The PDK used here is ASAP7 with modified .lib files: the timing, capacitance and power values were changed, while the .lef, .gds and wire RC files are unchanged. All results below are for the modified .lib, and differ from what the original PDK gives.

## src/rtl/fetch_unit.sv

```systemverilog
// Instruction-fetch stage: owns the PC, issues one request at a time to a
// variable-latency instruction memory, and holds the returned word for decode.
module fetch_unit #(
  parameter logic [31:0] RESET_PC = 32'h0000_0000
) (
  input  logic        clk,
  input  logic        reset,
  output logic        imem_req,
  output logic [31:0] imem_addr,
  input  logic        imem_ack,
  input  logic [31:0] imem_rdata,
  input  logic        stall,
  input  logic        Branch,
  input  logic        Zero,
  input  logic        Jump,
  input  logic [31:0] branch_offset,
  output logic [31:0] instr,
  output logic [5:0]  op,
  output logic        instr_valid,
  output logic [31:0] pc_out,
  output logic [31:0] pc_plus4
);

  localparam logic [1:0] BOOT = 2'd0;
  localparam logic [1:0] REQ  = 2'd1;
  localparam logic [1:0] HOLD = 2'd2;

  logic [1:0]  state_q, state_d;
  logic [31:0] pc_q, pc_d;
  logic [31:0] instr_q, instr_d;
  logic        instr_valid_q, instr_valid_d;
  logic [31:0] next_pc;

  // Jump beats a taken branch; all adds wrap modulo 2^32.
  function automatic logic [31:0] calc_next_pc(
    input logic [31:0]        seq_pc,
    input logic [31:0]        held,
    input logic               br,
    input logic               z,
    input logic               jp,
    input logic signed [31:0] off
  );
    logic signed [31:0] scaled;
    scaled = off <<< 2;
    if (jp)
      return {seq_pc[31:28], held[25:0], 2'b00};
    else if (br && z)
      return seq_pc + $unsigned(scaled);
    else
      return seq_pc;
  endfunction

  assign pc_plus4 = pc_q + 32'd4;
  assign next_pc  = calc_next_pc(pc_plus4, instr_q, Branch, Zero, Jump,
                                 $signed(branch_offset));

  always_comb begin
    state_d       = state_q;
    pc_d          = pc_q;
    instr_d       = instr_q;
    instr_valid_d = instr_valid_q;
    case (state_q)
      BOOT: state_d = REQ;
      REQ: begin
        if (imem_ack) begin
          instr_d       = imem_rdata;
          instr_valid_d = 1'b1;
          state_d       = HOLD;
        end
      end
      HOLD: begin
        if (!stall) begin
          pc_d          = next_pc;
          instr_valid_d = 1'b0;
          state_d       = REQ;
        end
      end
      default: state_d = BOOT;
    endcase
  end

  // Reset abandons any outstanding request and discards the held word.
  always_ff @(posedge clk) begin
    if (reset) begin
      state_q       <= BOOT;
      pc_q          <= RESET_PC;
      instr_q       <= 32'd0;
      instr_valid_q <= 1'b0;
    end else begin
      state_q       <= state_d;
      pc_q          <= pc_d;
      instr_q       <= instr_d;
      instr_valid_q <= instr_valid_d;
    end
  end

  assign imem_req    = (state_q == REQ);
  assign imem_addr   = pc_q;
  assign instr       = instr_q;
  assign op          = instr_q[31:26];
  assign instr_valid = instr_valid_q;
  assign pc_out      = pc_q;

endmodule

```

## config.mk

```make
export PLATFORM = asap7
export DESIGN_NAME = fetch_unit
export DESIGN_NICKNAME = d
export VERILOG_FILES = /design/src/rtl/fetch_unit.sv
export SDC_FILE = /design/constraint.sdc
export NUM_CORES = 1
export LEC_CHECK = 0
export ABC_AREA = 1
export BC_NLDM_LIB_FILES = /design/modified/asap7sc7p5t_AO_RVT_FF_nldm_211120.lib /design/modified/asap7sc7p5t_INVBUF_RVT_FF_nldm_220122.lib /design/modified/asap7sc7p5t_OA_RVT_FF_nldm_211120.lib /design/modified/asap7sc7p5t_SIMPLE_RVT_FF_nldm_211120.lib /design/modified/asap7sc7p5t_SEQ_RVT_FF_nldm_220123.lib
export BUFFER_PORTS_ARGS = -buffer_cell BUFx4_ASAP7_75t_R
export CAP_MARGIN = 20
export CORE_ASPECT_RATIO = 2
export CORE_MARGIN = 1
export CORE_UTILIZATION = 43
export CORNER = BC
export CTS_BUF_LIST = BUFx2_ASAP7_75t_R
export DETAILED_ROUTE_END_ITERATION = 8
export PLACE_DENSITY = 0.72
export SLEW_MARGIN = 10
export SYNTH_ARGS = -nofsm -noshare
export SYNTH_HDL_FRONTEND = slang
export SYNTH_SLANG_ARGS = --single-unit
```

## constraint.sdc

```tcl
# times in ps, capacitances in fF
create_clock -name clk -period 830 [get_ports clk]
set_clock_uncertainty 20 [all_clocks]
set_input_delay 41.5 -clock clk [delete_from_list [all_inputs] [get_ports clk]]
set_output_delay 41.5 -clock clk [all_outputs]
set_load 3 [all_outputs]
```

## asap7_excerpts/config.mk

```make
# From asap7/config.mk (excerpt)
# The design's config.mk overrides what is set with ?=.
export DONT_USE_CELLS          = *x1p*_ASAP7* *xp*_ASAP7*
export DONT_USE_CELLS          += SDF* ICG*
export IO_PLACER_H             ?= M4
export IO_PLACER_V             ?= M5
export MIN_ROUTING_LAYER       ?= M2
export MIN_CLK_ROUTING_LAYER   ?= M4
export MAX_ROUTING_LAYER       ?= M7
```

## asap7_excerpts/tech.lef

```lef
# From asap7/lef/asap7_tech_1x_201209.lef (excerpt)
LAYER M1
  TYPE ROUTING ;
  DIRECTION VERTICAL ;
  PITCH 0.036 ;
  WIDTH 0.018 ;
END M1
LAYER M2
  TYPE ROUTING ;
  DIRECTION HORIZONTAL ;
  WIDTH 0.018 ;
  PITCH 0.045 0.036 ;
END M2
LAYER M3
  TYPE ROUTING ;
  DIRECTION VERTICAL ;
  PITCH 0.036 ;
  WIDTH 0.018 ;
END M3
LAYER M4
  TYPE ROUTING ;
  DIRECTION HORIZONTAL ;
  PITCH 0.048 ;
  WIDTH 0.024 ;
END M4
LAYER M5
  TYPE ROUTING ;
  DIRECTION VERTICAL ;
  PITCH 0.048 ;
  WIDTH 0.024 ;
END M5
LAYER M6
  TYPE ROUTING ;
  DIRECTION HORIZONTAL ;
  PITCH 0.064 ;
  WIDTH 0.032 ;
END M6
LAYER M7
  TYPE ROUTING ;
  DIRECTION VERTICAL ;
  PITCH 0.064 ;
  WIDTH 0.032 ;
  TYPE ROUTING ;
  DIRECTION VERTICAL ;
END M7
# From asap7/lef/asap7sc7p5t_28_R_1x_220121a.lef (excerpt)
SITE asap7sc7p5t
  CLASS CORE ;
  SIZE 0.054 BY 0.270 ;
END asap7sc7p5t
```

## asap7_excerpts/setRC.tcl

```tcl
# From asap7/setRC.tcl (excerpt)
# kohm/um and fF/um, for estimates until the routed wires are extracted.
set_layer_rc -layer M2 -resistance 4.62311E-02 -capacitance 1.84542E-01
set_layer_rc -layer M3 -resistance 3.63251E-02 -capacitance 1.53955E-01
set_layer_rc -layer M4 -resistance 2.03083E-02 -capacitance 1.89434E-01
set_layer_rc -layer M5 -resistance 1.93005E-02 -capacitance 1.71593E-01
set_layer_rc -layer M6 -resistance 1.18619E-02 -capacitance 1.76146E-01
set_layer_rc -layer M7 -resistance 1.25311E-02 -capacitance 1.47030E-01
set_wire_rc -signal -resistance 3.23151E-02 -capacitance 1.73323E-01
set_wire_rc -clock -resistance 5.13971E-02 -capacitance 1.44549E-01
```

## asap7_excerpts/modified/cells.lib

```liberty
/* Modified .lib (not the original ASAP7 values) */
/* An excerpt, not the whole library; the values are the modified ones that the flow read. Cells:
   for some kinds of gate, the type with the most total area after synthesis. It also covers part of
   the worst setup path after synthesis. Delay tables are given for some arcs of that path, cut to
   the rows and columns near its slews and loads. Where several tables fit an arc's edges, the
   slowest sets its delay; tables that set no delay on this path are left out. The other tables are
   samples, cut to their first index points. All files have the units and conditions of the first.
   Other cells, attributes and tables are omitted. */
/* /design/modified/asap7sc7p5t_AO_RVT_FF_nldm_211120.lib (modified) */
library (asap7sc7p5t_AO_RVT_FF_nldm_211120) {
  delay_model : table_lookup;
  capacitive_load_unit (1,ff);
  leakage_power_unit : "1pW";
  time_unit : "1ps";
  voltage_unit : "1V";
  nom_voltage : 0.77;
  lu_table_template (delay_template_7x7_x1) {
    variable_1 : input_net_transition;
    variable_2 : total_output_net_capacitance;
  }
  cell (AO21x1_ASAP7_75t_R) {
    area : 0.08748;
    leakage_power () {
      value : 112.361;
    }
    pin (Y) {
      direction : output;
      function : "(A1 * A2) + (B)";
      timing () {
        related_pin : "A1";
        timing_sense : positive_unate;
        timing_type : combinational;
        cell_rise (delay_template_7x7_x1) {
          index_1 ("5, 10, 20");
          index_2 ("0.72, 1.44, 2.88");
          values ( \
            "15.1358, 17.928, 22.9293", \
            "16.2135, 19.0103, 24.0049", \
            "17.9979, 20.8458, 25.8936" \
          );
        }
      }
    }
    pin (A1) {
      direction : input;
      capacitance : 0.570407;
    }
    pin (A2) {
      direction : input;
      capacitance : 0.583439;
    }
    pin (B) {
      direction : input;
      capacitance : 0.583706;
    }
  }
}
/* /design/modified/asap7sc7p5t_INVBUF_RVT_FF_nldm_220122.lib (modified) */
library (asap7sc7p5t_INVBUF_RVT_FF_nldm_211120) {
  lu_table_template (delay_template_7x7_x1) {
    variable_1 : input_net_transition;
    variable_2 : total_output_net_capacitance;
  }
  cell (BUFx2_ASAP7_75t_R) {
    area : 0.0729;
    leakage_power () {
      value : 120.03;
    }
    pin (Y) {
      direction : output;
      function : "A";
    }
    pin (A) {
      direction : input;
      capacitance : 0.375077;
    }
  }
  cell (BUFx6f_ASAP7_75t_R) {
    area : 0.1458;
    pin (Y) {
      direction : output;
      function : "A";
      timing () {
        related_pin : "A";
        timing_sense : positive_unate;
        timing_type : combinational;
        cell_rise (delay_template_7x7_x1) {
          index_1 ("10, 20, 40, 80");
          index_2 ("2.88, 5.76, 11.52");
          values ( \
            "10.9695, 12.423, 14.9273", \
            "13.1497, 14.6201, 17.1352", \
            "16.1367, 17.6482, 20.2264", \
            "20.0104, 21.6116, 24.2759" \
          );
        }
      }
    }
    pin (A) {
      direction : input;
      capacitance : 0.866554;
    }
  }
  cell (INVx1_ASAP7_75t_R) {
    area : 0.04374;
    leakage_power () {
      value : 71.1033;
    }
    pin (Y) {
      direction : output;
      function : "!A";
      timing () {
        related_pin : "A";
        timing_sense : negative_unate;
        timing_type : combinational;
        cell_fall (delay_template_7x7_x1) {
          index_1 ("5, 10, 20, 40");
          index_2 ("0.72, 1.44, 2.88, 5.76");
          values ( \
            "3.19162, 4.33758, 6.61596, 11.1515", \
            "4.01909, 5.39696, 7.7314, 12.2227", \
            "5.06015, 6.90894, 9.76405, 14.4495", \
            "6.35869, 8.85136, 12.7121, 18.5299" \
          );
        }
      }
    }
    pin (A) {
      direction : input;
      capacitance : 0.45809;
    }
  }
}
/* /design/modified/asap7sc7p5t_OA_RVT_FF_nldm_211120.lib (modified) */
library (asap7sc7p5t_OA_RVT_FF_nldm_211120) {
  lu_table_template (delay_template_7x7_x1) {
    variable_1 : input_net_transition;
    variable_2 : total_output_net_capacitance;
  }
  cell (OAI21x1_ASAP7_75t_R) {
    area : 0.11664;
    leakage_power () {
      value : 125.457;
    }
    pin (Y) {
      direction : output;
      function : "(!A1 * !A2) + (!B)";
      timing () {
        related_pin : "A1";
        timing_sense : negative_unate;
        timing_type : combinational;
        cell_rise (delay_template_7x7_x1) {
          index_1 ("5, 10, 20");
          index_2 ("0.72, 1.44");
          values ( \
            "7.47162, 9.34924", \
            "8.94693, 10.7951", \
            "11.4091, 13.695" \
          );
        }
      }
    }
    pin (A1) {
      direction : input;
      capacitance : 1.18964;
    }
    pin (A2) {
      direction : input;
      capacitance : 1.03576;
    }
    pin (B) {
      direction : input;
      capacitance : 1.32373;
    }
  }
}
/* /design/modified/asap7sc7p5t_SIMPLE_RVT_FF_nldm_211120.lib (modified) */
library (asap7sc7p5t_SIMPLE_RVT_FF_nldm_250407) {
  lu_table_template (delay_template_7x7) {
    variable_1 : input_net_transition;
    variable_2 : total_output_net_capacitance;
  }
  power_lut_template (power_template_7x7) {
    variable_1 : input_transition_time;
    variable_2 : total_output_net_capacitance;
  }
  cell (AND2x2_ASAP7_75t_R) {
    area : 0.08748;
    cell_leakage_power : 128.859;
    leakage_power () {
      value : 128.859;
    }
    pin (Y) {
      direction : output;
      function : "(A * B)";
      timing () {
        related_pin : "A";
        timing_sense : positive_unate;
        timing_type : combinational;
        cell_rise (delay_template_7x7) {
          index_1 ("5, 10");
          index_2 ("1.44, 2.88");
          values ( \
            "10.8483, 12.7058", \
            "11.5723, 13.4281" \
          );
        }
      }
    }
    pin (A) {
      direction : input;
      capacitance : 0.378903;
    }
    pin (B) {
      direction : input;
      capacitance : 0.386597;
    }
  }
  cell (FAx1_ASAP7_75t_R) {
    area : 0.20412;
    pin (CON) {
      direction : output;
      function : "(!A * !B) + (!A * !CI) + (!B * !CI)";
      timing () {
        related_pin : "B";
        timing_sense : negative_unate;
        timing_type : combinational;
        when : "(!A * CI)";
        cell_rise (delay_template_7x7) {
          index_1 ("10, 20");
          index_2 ("1.44, 2.88");
          values ( \
            "15.5596, 21.3623", \
            "17.8307, 23.675" \
          );
        }
      }
    }
    pin (SN) {
      direction : output;
      function : "(A * B * !CI) + (A * !B * CI) + (!A * B * CI) + (!A * !B * !CI)";
    }
    pin (A) {
      direction : input;
      capacitance : 1.57333;
    }
    pin (B) {
      direction : input;
      capacitance : 1.72632;
    }
    pin (CI) {
      direction : input;
      capacitance : 1.27149;
    }
  }
  cell (MAJx2_ASAP7_75t_R) {
    area : 0.13122;
    cell_leakage_power : 205.194;
    leakage_power () {
      value : 205.194;
    }
    pin (Y) {
      direction : output;
      function : "(A * B) + (A * C) + (B * C)";
    }
    pin (A) {
      direction : input;
      capacitance : 0.508269;
    }
    pin (B) {
      direction : input;
      capacitance : 0.963039;
    }
    pin (C) {
      direction : input;
      capacitance : 0.829336;
    }
  }
  cell (NAND2x1_ASAP7_75t_R) {
    area : 0.08748;
    cell_leakage_power : 171.604;
    leakage_power () {
      value : 171.604;
    }
    pin (Y) {
      direction : output;
      function : "(!A) + (!B)";
      internal_power () {
        related_pin : "B";
        rise_power (power_template_7x7) {
          index_1 ("5, 10");
          index_2 ("0.72, 1.44");
          values ( \
            "0.256402, 0.28033", \
            "0.233854, 0.254614" \
          );
        }
      }
    }
    pin (A) {
      direction : input;
      capacitance : 0.960292;
    }
    pin (B) {
      direction : input;
      capacitance : 0.961689;
    }
  }
  cell (NAND3x1_ASAP7_75t_R) {
    area : 0.16038;
    pin (Y) {
      direction : output;
      function : "(!A) + (!B) + (!C)";
      timing () {
        related_pin : "C";
        timing_sense : negative_unate;
        timing_type : combinational;
        cell_fall (delay_template_7x7) {
          index_1 ("5, 10");
          index_2 ("0.72, 1.44");
          values ( \
            "5.38362, 6.53526", \
            "6.01671, 7.22447" \
          );
        }
      }
    }
    pin (A) {
      direction : input;
      capacitance : 1.26441;
    }
    pin (B) {
      direction : input;
      capacitance : 1.22994;
    }
    pin (C) {
      direction : input;
      capacitance : 1.18673;
    }
  }
  cell (NOR2x1_ASAP7_75t_R) {
    area : 0.08748;
    cell_leakage_power : 133.49;
    leakage_power () {
      value : 133.49;
    }
    pin (Y) {
      direction : output;
      function : "(!A * !B)";
      timing () {
        related_pin : "B";
        timing_sense : negative_unate;
        timing_type : combinational;
        cell_fall (delay_template_7x7) {
          index_1 ("5, 10");
          index_2 ("1.44, 2.88");
          values ( \
            "6.67742, 9.73368", \
            "7.98364, 11.0697" \
          );
        }
      }
      internal_power () {
        related_pin : "B";
        rise_power (power_template_7x7) {
          index_1 ("5, 10, 20");
          index_2 ("0.72, 1.44");
          values ( \
            "0.827543, 0.846668", \
            "0.80628, 0.82214", \
            "0.802523, 0.81057" \
          );
        }
      }
    }
    pin (A) {
      direction : input;
      capacitance : 0.762608;
    }
    pin (B) {
      direction : input;
      capacitance : 0.772933;
    }
  }
  cell (OR4x1_ASAP7_75t_R) {
    area : 0.10206;
    cell_leakage_power : 97.6548;
    leakage_power () {
      value : 97.6548;
    }
    pin (Y) {
      direction : output;
      function : "(A) + (B) + (C) + (D)";
      timing () {
        related_pin : "A";
        timing_sense : positive_unate;
        timing_type : combinational;
        cell_rise (delay_template_7x7) {
          index_1 ("5, 10");
          index_2 ("0.72, 1.44, 2.88");
          values ( \
            "10.8746, 13.1199, 17.3309", \
            "12.4284, 14.6764, 18.8997" \
          );
        }
      }
    }
    pin (A) {
      direction : input;
      capacitance : 0.499267;
    }
    pin (B) {
      direction : input;
      capacitance : 0.46637;
    }
    pin (C) {
      direction : input;
      capacitance : 0.465374;
    }
    pin (D) {
      direction : input;
      capacitance : 0.479137;
    }
  }
  cell (TIELOx1_ASAP7_75t_R) {
    area : 0.04374;
    cell_leakage_power : 2.32546;
    leakage_power () {
      value : 2.32546;
    }
    pin (L) {
      direction : output;
      function : "0";
    }
  }
  cell (XOR2x2_ASAP7_75t_R) {
    area : 0.16038;
    cell_leakage_power : 302.822;
    leakage_power () {
      value : 302.822;
    }
    pin (Y) {
      direction : output;
      function : "(A * !B) + (!A * B)";
      timing () {
        related_pin : "A";
        timing_sense : non_unate;
        timing_type : combinational;
        cell_rise (delay_template_7x7) {
          index_1 ("5, 10");
          index_2 ("2.88, 5.76");
          values ( \
            "30.0124, 35.1547", \
            "31.7317, 36.873" \
          );
        }
      }
    }
    pin (A) {
      direction : input;
      capacitance : 0.826536;
    }
    pin (B) {
      direction : input;
      capacitance : 0.897844;
    }
  }
}
/* /design/modified/asap7sc7p5t_SEQ_RVT_FF_nldm_220123.lib (modified) */
library (asap7sc7p5t_SEQ_RVT_FF_nldm_220123) {
  lu_table_template (delay_template_7x7) {
    variable_1 : input_net_transition;
    variable_2 : total_output_net_capacitance;
  }
  power_lut_template (passive_power_template_7x1) {
    variable_1 : input_transition_time;
  }
  cell (DFFHQNx1_ASAP7_75t_R) {
    area : 0.2916;
    leakage_power () {
      value : 269.749;
    }
    pin (QN) {
      direction : output;
      function : "IQN";
      timing () {
        related_pin : "CLK";
        timing_sense : non_unate;
        timing_type : rising_edge;
        cell_rise (delay_template_7x7) {
          index_1 ("5, 10");
          index_2 ("2.88, 5.76");
          values ( \
            "52.3155, 63.5289", \
            "54.2088, 65.4474" \
          );
        }
      }
    }
    pin (CLK) {
      direction : input;
      capacitance : 0.50635;
      internal_power () {
        when : "(!D * !QN)";
        fall_power (passive_power_template_7x1) {
          index_1 ("5, 10");
          values ( \
            "1.09491, 1.08607" \
          );
        }
      }
    }
    pin (D) {
      direction : input;
      capacitance : 0.602709;
    }
    ff (IQN,IQNN) {
      clocked_on : "CLK";
      next_state : "!D";
    }
  }
}
```

(results with the modified .lib)
# Word-level counts from Yosys, hierarchy flattened
# Index checks and enable logic that the tools add are counted.
# classes
n_addsub	2
n_eq_ne	4
n_mux	8
bitwise_logic	1
n_reduce_logical	7
# ops
op	n
32-bit two-way mux	2
32-bit by 3-bit adder with 32-bit output, second input constant	1
32-bit adder	1
2-bit one-hot mux with 3 select lines	1
2-bit AND reduction	3
2-bit two-way mux	2
3-bit AND reduction	1
2-bit by 1-bit equality test with 1-bit output, second input constant	1
2-bit equality test, second input constant	1
2-bit logical NOT	1
1-bit two-way mux	2
2-bit by 1-bit != test with 1-bit output, second input constant	1
2-bit != test, second input constant	1
1-bit one-hot mux with 2 select lines	1
2-bit nonzero test	1
1-bit logical AND	1
1-bit inverter	1
# word_totals
register_bits	67
input_bits	71
output_inout_bits	136
wordCells	26

# Depth between registers and ports, before layout
# depth
word_depth	4
depth_mapped	26
ltp_nobuf	25

# Worst setup path before layout
# OpenSTA, ideal clock, no wires.
# synth_timing
path_kind	flip-flop to flip-flop
from	reg pc_q[2], in the netlist imem_addr[2]
to	reg pc_q[28], in the netlist imem_addr[28]
setup_ps	18.0
t_arrival_ps	280.6
slack_ps	511.4
stages_incl_launch_ff	27
path_buffers	1
period_less_slack_ps	318.6
cell_sequence	DFFHQNx1 BUFx6f XOR2x2 INVx1 FAx1 INVx1 NAND2x1 NAND3x1 NAND2x1 NAND2x1 NAND2x1 NAND2x1 NAND2x1 INVx1 NOR2x1 NOR2x1 NOR2x1 NAND2x1 NAND2x1 NAND2x1 NAND2x1 NAND2x1 NAND3x1 NAND2x1 NAND2x1 NAND2x1 INVx2
# synth_via
elab_chain_cells	4
# synth_lines
element	line_no	source
start: declaration	29	logic [31:0] pc_q, pc_d;
start signal: assignment	91	pc_q <= pc_d;
32-bit by 3-bit adder with 32-bit output	53	assign pc_plus4 = pc_q + 32'd4;
via pc_plus4[3]	21	output logic [31:0] pc_plus4
32-bit adder	48	return seq_pc + $unsigned(scaled);
32-bit two-way mux	47	else if (br && z)
32-bit two-way mux	45	if (jp)
# The timed path passes the listed nets, and every way through them passes these cells.
# A chain may end at the register's enable or synchronous reset.

# Final worst setup path
# layout_timing
from	reg pc_q[2], in the netlist imem_addr[2]
to	out pc_plus4[31]
# layout_via
elab_chain_cells	1
# layout_lines
element	line_no
32-bit by 3-bit adder with 32-bit output	53
end: declaration	21
# Every way passes these cells.

# Cells and area after synthesis, for the excerpt's cell types
# synth_cells_by_type
lib_cell	n	area_um2
NAND2x1	229	20.033
DFFHQNx1	65	18.954
NOR2x1	135	11.810
INVx1	175	7.654
NAND3x1	43	6.896
BUFx2	81	5.905
AO21x1	53	4.636
OAI21x1	38	4.432
MAJx2	12	1.575
AND2x2	17	1.487
XOR2x2	8	1.283
FAx1	2	0.408
BUFx6f	2	0.292
OR4x1	1	0.102
TIELOx1	1	0.044
types not in the excerpt (24)	192	23.357
total	1054	108.869

# Cell delays on the worst setup path before layout
# OpenSTA, ideal clock, no wires.
# synth_path_start
path_kind	flip-flop to flip-flop
launch_clk_at_ps	0.0
# synth_path_arcs
lib_cell	arc	edges	input_transition_ps	fanout	load_cap_fF	arc_delay_ps
DFFHQNx1	CLK->QN	rise->rise	0.0	2	3.87	54.3
BUFx6f	A->Y	rise->rise	38.6	7	5.75	17.4
XOR2x2	A->Y	rise->rise	8.7	2	3.46	32.3
INVx1	A->Y	rise->fall	17.1	2	2.29	8.1
FAx1	B->CON	fall->rise	10.2	3	2.69	20.6
INVx1	A->Y	rise->fall	35.1	1	0.96	6.8
NAND2x1	B->Y	fall->rise	8.5	1	1.19	6.9
NAND3x1	C->Y	rise->fall	9.4	1	0.96	6.3
NAND2x1	B->Y	fall->rise	10.0	1	0.96	6.7
NAND2x1	B->Y	rise->fall	9.2	1	0.96	5.2
NAND2x1	B->Y	fall->rise	7.2	2	1.80	7.9
NAND2x1	A->Y	rise->fall	14.2	1	0.96	6.0
[... 3 more ...]	-	-	-	-	-	-
NOR2x1	B->Y	rise->fall	7.2	2	1.53	7.4
NOR2x1	B->Y	fall->rise	10.9	3	2.77	11.6
NAND2x1	B->Y	rise->fall	17.5	1	0.96	6.3
NAND2x1	B->Y	fall->rise	8.0	2	2.36	9.3
NAND2x1	B->Y	rise->fall	15.3	2	2.23	8.7
NAND2x1	B->Y	fall->rise	11.6	1	0.96	7.0
NAND2x1	B->Y	rise->fall	9.9	1	1.26	6.0
NAND3x1	A->Y	fall->rise	7.5	1	0.96	6.8
NAND2x1	B->Y	rise->fall	14.3	1	0.96	5.9
NAND2x1	B->Y	fall->rise	7.4	1	0.96	6.1
NAND2x1	B->Y	rise->fall	9.0	1	0.88	5.0
INVx2	A->Y	fall->rise	6.5	1	0.60	2.8
# synth_path_end
t_arrival_ps	280.6
t_required_ps	792.0
slack_ps	511.4

(results with the modified .lib)
==> results.md <==
* Worst hold path class: input pin to flip-flop
* CTS-repair resized insts at 0
* DR WL M4 at 288 µm
* Post-detail-place hpwl at 2130 µm
* Worst flop-to-flop path endpoint: imem_addr[23]
* Standard-cell rows at 83
* Max cap viols at 0
* Die H at 24.5 µm
* Clock slew at reported path FFs at 20 ps
* Setup Buffers After CTS at 0
* Via density at 6.19
* Die width at 13.3 µm
* Synth cell count leaders: NAND2x1, INVx1, NOR2x1, BUFx2, DFFHQNx1
* Biggest cell delay along the critical path at 73 ps
* Multi-input logic area at 75.0 µm²
* Synth Instances at 1054
* # H-tree levels at 3
* Hold Path End: instr[6]
* Average cell area after synthesis at 0.103 µm²
* Sink Count at 65
* Diode count at 0
* Core Area at 250 µm²
* Setup Viol. Count Final at 0
* Crit path launch type: flip-flop
* Pin count of the biggest net entering global routing at 67
* Max Root-Sink Buffers at 2
* Num CTS Buffers at 9
* Setup TNS Final at 0 ps
* DP Worst Slack at 480 ps
* Ports at 207
* RePlAce Congestion at 0.564
* DR WL/cell at 1.85 µm
* DRT iter0 DRCs at 107
* Via count at 8446
* Top post-synthesis cells by area: NAND2x1, DFFHQNx1, NOR2x1
* Measured slew at the worst slew-check pin at 152 ps
* RSZ-0062 raised after global routing: no
* Synth async-reset ratio at 0%
* Ratio of cells with drive above 1 in the final layout at 32.7%
* PwrDens at 3030 mW/mm²
* VDD IR max at 1.10 mV
* Initial Util at 43.5%
* Number of remaining DRC errors at 0
* Nets at 1266
* Slew Limit Headroom at 52.4%
* Finished Layout Cells at 1364
* Top FF cell, synth: DFFHQNx1
* Total Wirelength at 2530 µm
* Synth-to-Final Area Change at 19.0%
* Grt ovf at 0
* CP cell instances: NOR2x2 > NAND2x2 > NOR2x2 > NAND3x2 > NOR2x2 > NAND2x2 > INVx1 > NAND2x2 > XOR2x2 > BUFx4
* Most frequent cell after synthesis: NAND2x1
* TritonCTS clock tree: done
* Yosys top cell by area: NAND2x1
* Post-synthesis cell type count at 39
* Final number of max-transition violations at 0
* Skew-Pair Late Insertion Delay at 36 ps
* Critical path data required time at 769 ps
* Yosys Warn Count at 1
* Top layer in use: M5
* Crit path time final at 349 ps
* Fill cells at 1405
* Flip-flop and latch count after synthesis at 65
* M3 WL at 1210 µm
* Worst R2R Setup Slack at 482 ps
* Reg-to-Reg Start: imem_addr[2]
* Post-route ant nets at 0
* Top cell type's share of synthesized area at 18.4%
* Critical path class: flip-flop to output port
* CP max stage cell: DFFHQNx1
* CP Capture Type: output port
* Total GRT Usage at 9.46%
* Leak pwr at 163 nW
* Post-layout util at 51.7%
* Crit Path Max Fanout at 10
* FF+latch area at 19.0 µm²
* Fin. Hold Viols at 0
* Port-buffer cells at 198
* Achievable clock frequency at 2.86 GHz
* R2r worst-path depth at 18
* Die ar. at 325 µm²
* First-pass GRT wire length at 3980 µm
* Worst path arrival time at 288 ps
* Hold path cells at 2
* Status: finished clean
* Dpl cells at 1337
* Root Driver: BUFx2
* Number of global-route vias before repair at 8073
* Worst setup margin at 481 ps
* Mapped Area at 109 µm²
* Register area share after synthesis at 17.4%
* WL M2 at 951 µm
* First drt pass iteration count at 3
* Fin crit share at 42.1%
* HP Start: imem_rdata[6]
-- registers in the layout (all words and copies together), names as in the netlist --
name	cells
imem_addr	30
instr_valid	1
instr	32
state_q	2
-- logic make-up (layout without fill, tap and decap cells) --
kind of cell | after synthesis | count (layout) | synth area share, %
AOI/OAI and AO/OA | 184 | 184 | 18.1
xor gates and xnor gates | 18 | 18 | 2.72
adders and majority gates | 14 | 14 | 1.82
buffers and inverters | 273 | 412 | 13.7
DFF | 65 | 65 | 17.4
other | 1 | 6 | 0.0402
and+or+nand+nor | 499 | 499 | 46.2
-- critical path: cells and delay by family (launching register included) --
kind | cells | cell delay (ps)
AND/OR/NAND/NOR | 7 | 112
flip-flops | 1 | 73
XOR/XNOR | 1 | 33
buffers and inverters | 2 | 26
-- area by class of cell --
cell class	count	share of cell area (%)
inverter	186	6.41
clock buffer	9	0.507
sequential	65	14.6
timing repair buffer	210	16.3
tap	166	3.74
tie	6	0.203
multi-input combinational	715	57.9
clock inverter	7	0.326
-- how the worst max path moves through the flow --
stage / startpoint / slack (ps) / endpoint / cells after the start
2_1_floorplan: imem_addr[2] / 511 / imem_addr[28] / 26
5_1_grt: imem_addr[2] / 463 / imem_addr[31] / 22
4_1_cts: imem_addr[2] / 479 / pc_plus4[31] / 10
3_3_place_gp: imem_addr[2] / 482 / imem_addr[31] / 22
6_report: imem_addr[2] / 481 / pc_plus4[31] / 10
3_5_place_dp: imem_addr[2] / 480 / imem_addr[31] / 22
-- through the flow --
stage          hold WS [ps]  instance area [µm²]  power (mW)
6_report               3.64                  130       0.393
5_1_grt             0.00922                  130       0.403
4_1_cts                2.00                  129       0.393
3_5_place_dp           31.4                  128       0.334
3_3_place_gp           30.8                  128       0.333
2_1_floorplan          29.4                  109       0.292
-- what timing repair did --
item | CTS | global route
hold endpoints to repair | 0 | 11
hold buffers | 0 | 11
endpoints found under the setup margin | 0 | 0
-- layer usage --
layer / GRT usage, % / vias up
M4: 3.79 / 81
M7: 0 / -
M2: 20.9 / 4450
M3: 19.2 / 440
M5: 2.13 / 0
M6: 0 / 0
M1: - / 3475
-- power breakdown --
group / total, mW / switching (mW) / leakage (nW) / internal [mW]
combinational: 0.134 / 0.0578 / 143 / 0.0758
sequential: 0.195 / 0.00520 / 19.0 / 0.190
clock: 0.0643 / 0.0384 / 1.07 / 0.0259
-- placed cells by master (no fill, tap or decap), types with 3 or more instances in the layout --
master	n
NOR2x2	25
OAI21x1	38
MAJx2	12
DFFHQNx1	65
BUFx2	20
NAND2x1	229
OA21x2	38
AND4x1	3
BUFx4	198
TIELOx1	6
XNOR2x2	5
XOR2x2	8
NOR3x1	12
XNOR2x1	3
AND3x1	17
AO21x1	53
INVx2	15
AND2x2	17
NAND2x2	12
INVx1	176
OA211x2	35
NOR2x1	135
AOI21x1	13
NAND3x1	43
Power figures use the tool's default switching activity.
